### src/rtl/cpu_exe_pkg.sv
// rtl/cpu_exe_pkg.sv - shared execution-stage types and default sizes
// Holds writeback request layout and source index type used by exe_wb_arbiter.
`ifndef DataWidth
`define DataWidth 32
`endif

package cpu_exe_pkg;

   localparam int REQ_DEFAULT  = 4;
   localparam int TAG_DEFAULT  = 5;
   localparam int DATA_DEFAULT = `DataWidth;
   localparam int SRC_DEFAULT  = $clog2(REQ_DEFAULT);

   typedef logic [SRC_DEFAULT-1:0] SrcIdx_t;

   typedef struct packed {
      logic [TAG_DEFAULT-1:0]  tag;
      logic [DATA_DEFAULT-1:0] data;
   } WbReq_t;

endpackage

### src/rtl/wb_rr_pick.sv
// rtl/wb_rr_pick.sv - combinational pointer-based request picker
// Searches from ptr upward, wrapping modulo REQ; ptr tied to 0 gives fixed priority.
module wb_rr_pick #(
   parameter int REQ = 4,
   parameter int SRC = $clog2(REQ)
) (
   input  logic [REQ-1:0] req,
   input  logic [SRC-1:0] ptr,
   output logic [REQ-1:0] grant,
   output logic [SRC-1:0] idx,
   output logic           any
);

   localparam int SW = SRC + 1;

   logic [SW-1:0]  sum;
   logic [SRC-1:0] k;

   always_comb begin
      grant = '0;
      idx   = '0;
      any   = 1'b0;
      sum   = '0;
      k     = '0;
      for (int i = 0; i < REQ; i++) begin
         // one extra bit so ptr+i can exceed REQ-1 before the wrap
         sum = {1'b0, ptr} + SW'(i);
         if (sum >= SW'(REQ)) begin
            sum = sum - SW'(REQ);
         end
         k = sum[SRC-1:0];
         if (!any && req[k]) begin
            any      = 1'b1;
            grant[k] = 1'b1;
            idx      = k;
         end
      end
   end

endmodule

### src/rtl/exe_wb_arbiter.sv
// rtl/exe_wb_arbiter.sv - execution-unit to writeback bus arbiter with one output register
// WB_ARB_RR_EN selects round-robin priority; undefined gives fixed lowest-index priority.
module exe_wb_arbiter
   import cpu_exe_pkg::*;
#(
   parameter int REQ  = REQ_DEFAULT,
   parameter int DATA = DATA_DEFAULT,
   parameter int TAG  = TAG_DEFAULT,
   parameter int SRC  = $clog2(REQ)
) (
   input  logic                     clk,
   input  logic                     reset,
   input  logic                     flush,
   input  logic [REQ-1:0]           req_valid,
   input  logic [REQ-1:0][TAG-1:0]  req_tag,
   input  logic [REQ-1:0][DATA-1:0] req_data,
   output logic [REQ-1:0]           req_ready,
   output logic                     wb_valid,
   output logic [TAG-1:0]           wb_tag,
   output logic [DATA-1:0]          wb_data,
   output logic [SRC-1:0]           wb_src,
   input  logic                     wb_ready
);

   logic           load;
   logic [SRC-1:0] ptr;
   logic [REQ-1:0] pick_grant;
   logic [SRC-1:0] pick_idx;
   logic           pick_any;

   // the output slot is free when empty or being drained this cycle
   assign load = !flush && (!wb_valid || wb_ready);

   wb_rr_pick #(
      .REQ (REQ),
      .SRC (SRC)
   ) u_pick (
      .req   (req_valid),
      .ptr   (ptr),
      .grant (pick_grant),
      .idx   (pick_idx),
      .any   (pick_any)
   );

`ifdef WB_ARB_RR_EN
   always_ff @(posedge clk or posedge reset) begin
      if (reset) begin
         ptr <= '0;
      end else if (load && pick_any) begin
         ptr <= (pick_idx == SRC'(REQ - 1)) ? '0 : pick_idx + SRC'(1);
      end
   end
`else
   assign ptr = '0;
`endif

   assign req_ready = load ? pick_grant : '0;

   always_ff @(posedge clk or posedge reset) begin
      if (reset) begin
         wb_valid <= 1'b0;
         wb_tag   <= '0;
         wb_data  <= '0;
         wb_src   <= '0;
      end else if (flush) begin
         wb_valid <= 1'b0;
      end else if (load) begin
         wb_valid <= pick_any;
         if (pick_any) begin
            wb_tag  <= req_tag[pick_idx];
            wb_data <= req_data[pick_idx];
            wb_src  <= pick_idx;
         end
      end
   end

endmodule

### config.mk
export PLATFORM = asap7
export DESIGN_NAME = exe_wb_arbiter
export DESIGN_NICKNAME = d
export VERILOG_FILES = /design/src/rtl/cpu_exe_pkg.sv /design/src/rtl/wb_rr_pick.sv /design/src/rtl/exe_wb_arbiter.sv
export SDC_FILE = /design/constraint.sdc
export NUM_CORES = 1
export LEC_CHECK = 0
export ABC_AREA = 1
export BUFFER_PORTS_ARGS = -buffer_cell BUFx2_ASAP7_75t_R
export CORE_ASPECT_RATIO = 1.75
export CORE_MARGIN = 1.5
export CORE_UTILIZATION = 31
export CORNER = BC
export CTS_CLUSTER_SIZE = 20
export DETAILED_ROUTE_END_ITERATION = 16
export PLACE_DENSITY = 0.65
export SKIP_CTS_REPAIR_TIMING = 1
export SLEW_MARGIN = 20
export SYNTH_ARGS = -nofsm -noshare
export SYNTH_HDL_FRONTEND = slang
export SYNTH_SLANG_ARGS = --single-unit
### constraint.sdc
# times in ps, capacitances in fF
create_clock -name clk -period 510 [get_ports clk]
set_input_delay 76.5 -clock clk [delete_from_list [all_inputs] [get_ports clk]]
set_output_delay 76.5 -clock clk [all_outputs]
set_load 1 [all_outputs]
==> results.md, run 1 <==
- Initial core utilization: 31.41%
- DR WL/cell: 1.808 um
- Setup CP Type: reg -> reg
- Syn Inst Count: 506
- Pleak: 0.03838 uW
- Worst Setup Start Kind: register
- Simple-gate share of the synthesized area: 37.06%
- Status: complete, no violations
- Compound-Gate Fraction of Synth Area: 21.10%
- Ys Warns: 1
- Synth area leader: DFFASRHQNx1
- Largest net degree at the start of global routing: 50
- Number of CTS-inserted buffers: 5
- Routed WL: approximately 1.6 mm
- Layout area overhead: 33.53%
- Final Skew: 2.708 ps
- Dpl hpwl: 1.298 mm
- Setup TNS Final: 0 ps
- #FFs+latches synth: 40
- DR pass1 iterations: 3
- Final max-slew violation count: 0
- Crit Reg-Reg Endpoint: wb_data[9]
- Port buffer count: approximately 200
- Max H-tree Level: 2
- Die Ht: just over 20 um
- Final antenna-violating net count: 0
- Syn_area_per_cell: around 0.11 um^2
- Endpoints failing setup: 0
- DR vias/cell: 5.350
- Routability Congestion: ~0.53
- Worst vdd ir: 1821 uV
- CP endpoint kind: register
- P_sw: 159.7 uW
- Nets: 884
- Clk slew on worst S/H paths: approximately 18 ps
- Floorplan Core Area: 176.3 um^2
- Max-slew headroom: a little under half
- Fmax: 3376 MHz
- Worst EP required: 539 ps
- Die width: 13.10 um
- Routed vias: 4590
- Global-route wire length before repair: 2.353 mm
- Worst hold path type: in -> reg
- CTS tree: built
- Core Util, Final: 41.94%
- Worst Tran Pin Value: approximately 170 ps
- Worst Hold Launch: req_data[77]
- Fill cells: ~1000
- Largest family of logic cells by synthesized area: simple AND/OR/NAND/NOR gates
- Critical Path AT: 325 ps
- Post-synthesis adder-cell area fraction: 0%
- Sequential fraction of the synthesis area: 27.39%
- PD cells: 5610 mW/mm^2
- Switching share of power: about two fifths
- Origin of the critical flop-to-flop path: wb_valid
- Comb pwr share: 45.6%
- Sequential Power Share: 35.5%
- Internal: 254.9 uW
- Sink Count: 40
- Rows: 65
- Clk Latency, worst-skew pair: roughly 42 ps
- CTS root buf: BUFx4
- Clock share of power: 18.9%
- Initial DRC Count: 25
- Worst hold stages: 3
- Vias in the first global route: ~4700
- Post-layout min period: ~300 ps
- I/O pin count: 200
- Non-filler cells in the finished layout: between 800 and 900
- Worst Hold End: wb_data[13]
- Total track usage: under 10%
- Flop-to-flop setup slack: around 210 ps
- Diodes inserted: 0
- Fin crit share: 58.07%
- Synthesized area: between 50 and 60 um^2
- Crit Path Max Fanout: 20
- Total power: slightly above 400 uW
- Share of layout cells above drive strength 1: 31.59%
- Area contributors post-synth: DFFASRHQNx1 (27%), NAND2x1 (18%), NOR2x1 (10%), INVx1 (9.1%), OAI21x1 (8.2%)
- Placed Cells: 851
- Hold_ws: 46.71 ps
- Final Hold Fails: 0
- DIE AREA: around 270 um^2
- DRC viols: 0
- RSZ-0062 raised after global routing: false
- Grt total ovfl: 0
- Top cell type's share of synthesized area: ~27%
- Xor/xnor share of the synthesized area: 0%
- Clock tree buffer depth: 2
- Synth cell types: 25
- Max-cap violations: 0
- Worst R2R Path Depth: 6
## critical path, stage by stage, from the launching register on
cell and delay, ps:
DFFASRHQNx1 51, OAI21x1 30, INVx1 14, OA21x2 41
NAND2x1 92, NOR2x1 28, NOR2x1 11
## cells in the mapped netlist
cell type	n
AOI211x1	1
INVx6	1
AOI22x1	14
NOR3x1	1
OAI21x1	39
OA21x2	1
AND2x2	14
NOR2x1	63
AND2x4	1
INVx1	115
NAND3x1	16
BUFx4	1
AND3x1	7
BUFx4f	2
DFFASRHQNx1	40
TIEHIx1	1
NAND2x1	116
AO21x1	19
BUFx2	16
AOI21x1	27
BUFx6f	5
NOR2x2	1
BUFx3	3
INVx2	1
BUFx12f	1
## worst max-delay path by stage
| stage | to | slack [ps] | cells past startpoint | start |
|---|---|---|---|---|
| final | wb_data[9] | 214 | 6 | wb_valid |
| after global routing | wb_data[9] | 201 | 6 | wb_valid |
| after CTS | wb_data[9] | 210 | 6 | wb_valid |
| after detailed placement | wb_data[14] | 173 | 9 | req_valid[0] |
| after floorplan | req_ready[1] | 285 | 6 | req_valid[0] |
| after global placement | wb_data[14] | 180 | 9 | req_valid[0] |
## per-layer routing
layer	routed length [um]	global-route usage [%]	vias up	share of wire [%]
M6	0	0	0	0
M4	145	2.752	133	9.3
M7	0	0	-	0
M3	758	14.47	279	49
M5	166	4.522	0	11
M1	-	-	1914	-
M2	480	12.19	2264	31
## through the flow
| step | setup slack, ps | area, um^2 |
|---|---|---|
| CTS | 209.8 | 73.92 |
| global route | 200.7 | 73.92 |
| floorplan | 284.6 | 57.07 |
| global placement | 179.9 | 73.10 |
| detailed placement | 173.1 | 73.10 |
| finish | 213.8 | 73.92 |
## cell type report
cell class | instances | area (um^2) | share of cell area [%]
multi-input cells | 320 | 32.19 | 43.55
flip-flops and latches | 40 | 15.16 | 20.51
repair buffers | 204 | 15.00 | 20.30
inverters | 117 | 5.205 | 7.041
well taps | 130 | 3.791 | 5.128
tie cells | 40 | 1.750 | 2.367
clock buffers | 7 | 0.8165 | 1.105
## cells by family (layout without fill, tap and decap cells)
| kind of cell | Yosys count | in the layout |
|---|---|---|
| other | 1 | 40 |
| buffers and inverters | 145 | 328 |
| AOI/OAI and AO/OA | 101 | 101 |
| DFF | 40 | 40 |
| and+or+nand+nor | 219 | 219 |
## power by group through the flow
| stage | clock network [uW] | logic, uW | registers [uW] |
|---|---|---|---|
| 2_1_floorplan | 0 | 129 | 148 |
| 3_3_place_gp | 0 | 191 | 150 |
| 3_5_place_dp | 0 | 192 | 150 |
| 4_1_cts | 80.0 | 192 | 147 |
| 5_1_grt | 83.4 | 201 | 149 |
| 6_report | 78.3 | 189 | 147 |
## placed cells by master (no fill, tap or decap), drive strengths merged
cell type	n
BUF	211
INV	117
NAND2	116
NOR2	64
DFFASRHQN	40
TIEHI	40
OAI21	39
AOI21	27
AO21	19
NAND3	16
AND2	15
AOI22	14
AND3	7
NOR3	1
OA21	1
AOI211	1
## flip-flops by register name, indices dropped and copies added, names as in the netlist
register  count
wb_src        2
wb_valid      1
wb_tag        5
wb_data      32
(Power assumes the default switching activity.)
==> inputs of run 2 (changes only) <==
==> constraint.sdc (replaced) <==
# times in ps, capacitances in fF
create_clock -name clk -period 280 [get_ports clk]
set_input_delay 42 -clock clk [delete_from_list [all_inputs] [get_ports clk]]
set_output_delay 42 -clock clk [all_outputs]
set_load 1 [all_outputs]
==> results.md, run 2 (synthesized netlist as in run 1, its figures left out) <==
- Register Area: 15.16 um^2 (unchanged)
- Worst R2R Path Depth: 7 (+1)
- Fill cells: 994 (-2.1%)
- Final antenna-violating net count: 0 (unchanged)
- P_sw: 298.4 uW (+87%)
- DIE AREA: 270.9 um^2 (unchanged)
- Max-slew headroom: 57.83% (+12 points)
- Area after DPL: 73.86 um^2 (+1.0%)
- Final Hold Fails: 0 (unchanged)
- Fmax: 4550 MHz (+35%)
- Initial core utilization: 31.41% (unchanged)
- Clk slew on worst S/H paths: 20 ps (about the same)
- Pleak: 0.03922 uW (+2.2%)
- Global-route wire length before repair: 2.391 mm (+1.6%)
- Status: complete, no violations
- Clock share of power: 18.8% (about the same)
- Switching share of power: 39.48% (+0.96 points)
- Endpoints failing setup: 0 (unchanged)
- Floorplan Core Area: 176.3 um^2 (unchanged)
- Commonest non-fill, non-tap cell in the layout: BUFx2
- Sequential Power Share: 35.4% (about the same)
- Worst Tran Pin Value: 134.9 ps (-37.91 ps)
- Grt total ovfl: 0 (unchanged)
- Die width: 13.10 um (unchanged)
- Design area: 74.72 um^2 (+1.1%)
- CP most frequent cell: NOR2x1
- Worst vdd ir: 2697 uV (+48%)
- Slowest CP cell: DFFASRHQNx1
- Rows: 65 (unchanged)
- Max H-tree Level: 2 (unchanged)
- DRC viols: 0 (unchanged)
- Clock tree buffer depth: 2 (unchanged)
- CTS root buf: BUFx4
- Diodes inserted: 0 (unchanged)
- Largest net degree at the start of global routing: 38 (-24%)
- Layout area overhead: 34.98%
- I/O pin count: 200 (unchanged)
- Critical Path AT: 251 ps (-74 ps)
- Nets: 890 (+0.68%)
- Worst Setup Start Kind: register
- Post-layout min period: 219.8 ps (-76.42 ps)
- Crit Reg-Reg Endpoint: wb_data[19]
- Buf+Inv Stages, Crit Path: 2 (+1)
- Port buffer count: 199 (unchanged)
- Largest regs: wb_data x32, wb_tag x5, wb_src x2
- Core Util, Final: 42.39% (+0.45 points)
- Worst hold stages: 3 (unchanged)
- Total track usage: 7.043% (+0.085 points)
- Setup CP Type: reg -> reg
- Flop-to-flop setup slack: 60 ps (-154 ps)
- Number of CTS-inserted buffers: 5 (unchanged)
- RSZ-0062 raised after global routing: false
- Largest reg by FF count: wb_data
- Crit-path cells: OAI21x1, INVx1, OA21x2, NAND2x1, BUFx3, NOR2x1, NOR2x1
- Final max-slew violation count: 0 (unchanged)
- Fin crit share: 78.49% (+20 points)
- Max-cap violations: 0 (unchanged)
- DR WL/cell: 1.812 um (+0.21%)
- Routability Congestion: 0.5348 (+0.24%)
- Clk Latency, worst-skew pair: 43 ps (about the same)
- Crit Path Max Fanout: 17 (-15%)
- Max reg flops: 32 (unchanged)
- Non-filler cells in the finished layout: 865 (+0.82%)
- CP peak stage delay: 53 ps (-39 ps)
- CTS tree: built
- Worst EP required: 311 ps (-228 ps)
- CP endpoint kind: register
- DR vias/cell: 5.407 (+1.1%)
- Worst Hold End: wb_data[13]
- Most frequent cells in the layout: BUFx2 (199), NAND2x1 (116), INVx1 (115), NOR2x1 (63)
- CP delay by family, top: flip-flops
- Final Skew: 2.643 ps (-0.06428 ps)
- Sink Count: 40 (unchanged)
- Die Ht: 20.68 um (unchanged)
- PD cells: 10120 mW/mm^2 (+80%)
- PnR worst setup slack: 60.24 ps (-153.6 ps)
- DR pass1 iterations: 3 (unchanged)
- Worst hold path type: in -> reg
- Initial DRC Count: 39 (+56%)
- Dpl hpwl: 1.306 mm (+0.60%)
- Origin of the critical flop-to-flop path: wb_valid
- Setup TNS Final: 0 ps (unchanged)
- Routed WL: 1.567 mm (+1.0%)
- Internal: 457.5 uW (+79%)
- Footprint of the multi-input gates: 32.19 um^2 (unchanged)
- Comb pwr share: 45.9% (+0.3 points)
- DP Worst Slack: 49.70 ps (-123.4 ps)
- Share of layout cells above drive strength 1: 32.24% (+0.65 points)
- Worst Hold Launch: req_data[77]
- Vias in the first global route: 4784 (+2.6%)
- Routed vias: 4677 (+1.9%)
- Placed Cells: 857 (+0.71%)
## run 2: changes by cell type in the layout (fill, tap and decap cells not counted), sizes merged
| cell | delta |
|---|---|
| INV | +2 |
| BUF | +5 |
## run 2: stage by stage
stage	total power [uW]	hold WS, ps
3_5_place_dp	625.0	48.21
5_1_grt	791.5	9.856
6_report	755.9	11.73
2_1_floorplan	506.0	45.27
3_3_place_gp	623.4	47.80
4_1_cts	767.8	9.647
## run 2: cell type report
class / count / area share [%]
clock buffer: 6 / 0.9171
tap: 130 / 5.073
sequential: 40 / 20.29
multi-input combinational: 320 / 43.08
tie: 40 / 2.341
timing repair buffer: 210 / 21.09
clock inverter: 2 / 0.2341
inverter: 117 / 6.966
## run 2: routing by layer
layer	GRT usage (%)	wire, um
M7	0	0
M6	0	0
M5	4.595	169
M4	2.528	137
M3	14.80	766
M2	12.35	492
## run 2: worst max-delay path by stage
stage	start	end	cells after the start
floorplan	wb_valid	wb_data[16]	8
global placement	req_valid[0]	wb_data[17]	10
detailed placement	req_valid[0]	wb_data[17]	10
CTS	wb_valid	wb_tag[0]	7
global route	wb_valid	wb_tag[0]	7
finish	wb_valid	wb_data[19]	7
## run 2: power by group through the flow
| stage | combinational, uW | sequential, uW | clock [uW] |
|---|---|---|---|
| 2_1_floorplan | 236 | 270 | 0 |
| 3_3_place_gp | 351 | 273 | 0 |
| 3_5_place_dp | 352 | 273 | 0 |
| 4_1_cts | 353 | 268 | 147 |
| 5_1_grt | 369 | 270 | 152 |
| 6_report | 347 | 267 | 142 |
## run 2: worst register-to-register path: stages, from the launching register on
cell	delay (ps)
DFFASRHQNx1	53
OAI21x1	31
INVx1	16
OA21x2	17
NAND2x1	19
BUFx3	34
NOR2x1	29
NOR2x1	10
==> inputs of run 3 (changes only) <==
==> constraint.sdc (replaced) <==
# times in ps, capacitances in fF
create_clock -name clk -period 221 [get_ports clk]
set_input_delay 33.15 -clock clk [delete_from_list [all_inputs] [get_ports clk]]
set_output_delay 33.15 -clock clk [all_outputs]
set_load 1 [all_outputs]
==> results.md, run 3 (synthesized netlist as in run 1, its figures left out) <==
- Endpoints failing setup: 0 (unchanged)
- Routed WL: 1.611 mm (+2.8%)
- Comb pwr share: 46.1% (+0.2 points)
- PD cells: 12850 mW/mm^2 (+27%)
- Final Hold Fails: 0 (unchanged)
- Footprint of the multi-input gates: 32.19 um^2 (unchanged)
- Nets: 895 (+0.56%)
- P_sw: 372.4 uW (+25%)
- Register Area: 15.16 um^2 (unchanged)
- Setup CP Type: reg -> out
- Routed vias: 4765 (+1.9%)
- Clock share of power: 18.8% (about the same)
- Largest reg by FF count: wb_data
- M2 wire length: 489 um (-0.61%)
- Worst hold path type: in -> reg
- Final antenna-violating net count: 0 (unchanged)
- Fin crit share: 90.49%
- DR pass1 iterations: 2 (-1)
- Share of layout cells above drive strength 1: 32.61% (+0.37 points)
- Die width: 13.10 um (unchanged)
- WL M4: 157 um (+15%)
- Max H-tree Level: 2 (unchanged)
- Clk slew on worst S/H paths: 18 ps (-2 ps)
- Initial DRC Count: 56 (+44%)
- CTS tree: built
- Pleak: 0.03961 uW (+1.0%)
- Die Ht: 20.68 um (unchanged)
- Number of CTS-inserted buffers: 5 (unchanged)
- Floorplan Core Area: 176.3 um^2 (unchanged)
- Slowest CP cell: DFFASRHQNx1
- Worst Setup Start Kind: register
- Worst EP required: 188 ps (-123 ps)
- Worst vdd ir: 4258 uV (+58%)
- CP delay by family, top: flip-flops
- Design area: 75.17 um^2 (+0.60%)
- Critical Path Sink: req_ready[2]
- Port buffer count: 199 (unchanged)
- Core Util, Final: 42.65% (+0.26 points)
- Post-layout min period: about 200 ps
- I/O pin count: 200 (unchanged)
- Grt total ovfl: 0 (unchanged)
- Worst Tran Pin Value: 102.2 ps (-32.76 ps)
- Buf+Inv Stages, Crit Path: 2 (unchanged)
- Vias in the first global route: 4796 (+0.25%)
- Worst R2R Path Depth: 6 (-1)
- RSZ-0062 raised after global routing: false
- Critical Path AT: 167 ps (-84 ps)
- Max reg flops: 32 (unchanged)
- DR WL/cell: 1.854 um (+2.3%)
- Layout area overhead: 35.79%
- Initial core utilization: 31.41% (unchanged)
- Final Skew: 2.529 ps (-0.1150 ps)
- Rows: 65 (unchanged)
- M3 routed WL: 800 um (+4.4%)
- CTS root buf: BUFx4
- Most frequent cells in the layout: BUFx2 (200), NAND2x1 (116), INVx1 (115), NOR2x1 (63)
- Clock tree buffer depth: 2 (unchanged)
- Diodes inserted: 0 (unchanged)
- Largest net degree at the start of global routing: 33 (-13%)
- Status: complete, no violations
- Sequential Power Share: 35.1% (-0.3 points)
- Total track usage: 7.272% (+0.23 points)
- Crit-path cells: OAI21x1, INVx1, AND3x1, BUFx2
- Max-cap violations: 0 (unchanged)
- Fill cells: 1011 (+1.7%)
- Sink Count: 40 (unchanged)
- Clk Latency, worst-skew pair: 42 ps (about the same)
- Crit. Startpoint: wb_valid
- Switching share of power: 38.55% (-0.92 points)
- Origin of the critical flop-to-flop path: wb_valid
- DRC viols: 0 (unchanged)
- Setup TNS Final: 0 ps (unchanged)
- Area after DPL: 74.36 um^2 (+0.67%)
- CP peak stage delay: 51 ps (about the same)
- Crit Path Max Fanout: 6 (-11)
- Hold_ws: 4.289 ps (-7.438 ps)
- Final max-slew violation count: 0 (unchanged)
- Largest regs: wb_data x32, wb_tag x5, wb_src x2
- Crit Reg-Reg Endpoint: wb_data[19]
- DIE AREA: 270.9 um^2 (unchanged)
- Worst hold stages: 3 (unchanged)
- Dpl hpwl: 1.338 mm (+2.4%)
- Global-route wire length before repair: 2.451 mm (+2.5%)
- Fmax: ~5000 MHz
- Routability Congestion: 0.5366 (+0.34%)
- Internal: 593.4 uW (+30%)
- DR vias/cell: 5.483 (+1.4%)
- Max-slew headroom: 68.07% (+10 points)
- Commonest non-fill, non-tap cell in the layout: BUFx2
- Worst path depth: 4 (-3)
- CP endpoint kind: output port
- Flop-to-flop setup slack: 23 ps (-37 ps)
==> run 3: cell types whose count changed in the layout (fill, tap and decap cells not counted), sizes merged <==
cell / previous run / this run
INV: 119 / 117
BUF: 216 / 222
==> run 3: stage by stage <==
| stage | instances | setup WS (ps) | power [uW] |
|---|---|---|---|
| finish | 869 | 21.01 | 965.8 |
| global route | 869 | 13.12 | 1012 |
| CTS | 869 | 19.52 | 979.3 |
| detailed placement | 862 | 18.97 | 797.0 |
| global placement | 862 | 22.68 | 795.0 |
| floorplan | 545 | 32.04 | 641.1 |
==> run 3: power groups by stage <==
| stage | Sequential (uW) | Combinational (uW) | Clock (uW) |
|---|---|---|---|
| after floorplan | 342 | 299 | 0 |
| after global placement | 346 | 449 | 0 |
| after detailed placement | 346 | 451 | 0 |
| after CTS | 340 | 452 | 188 |
| after global routing | 343 | 473 | 197 |
| final | 339 | 445 | 181 |
==> run 3: final cells by class <==
| type | count | area share (%) |
|---|---|---|
| clock buffer | 7 | 1.086 |
| inverter | 117 | 6.924 |
| multi-input combinational | 320 | 42.82 |
| sequential | 40 | 20.17 |
| tap | 130 | 5.043 |
| tie | 40 | 2.327 |
| timing repair buffer | 215 | 21.63 |
==> run 3: worst min path at each step <==
stage / from / endpoint / slack, ps
floorplan: req_data[77] / wb_data[13] / 36
global placement: wb_src[1] / wb_src[1] / 47
detailed placement: wb_src[1] / wb_src[1] / 47
CTS: req_data[77] / wb_data[13] / 2
global route: req_data[77] / wb_data[13] / 2
finish: req_data[77] / wb_data[13] / 4
==> run 3: routing by layer <==
metal | GRT usage [%] | up-vias | share of wire, %
M4 | 2.782 | 135 | 9.7
M6 | 0 | 0 | 0
M3 | 15.50 | 280 | 50
M5 | 4.478 | 0 | 10
M2 | 12.58 | 2414 | 30
M1 | - | 1936 | -
M7 | 0 | - | 0
==> run 3: worst reg2reg max path, delay by kind of cell, from the launching register on <==
| kind | cells | stage delay [ps] |
|---|---|---|
| AND/OR/NAND/NOR | 2 | 35 |
| buffers and inverters | 1 | 38 |
| AO/OA/AOI/OAI | 3 | 62 |
| flip-flops | 1 | 51 |
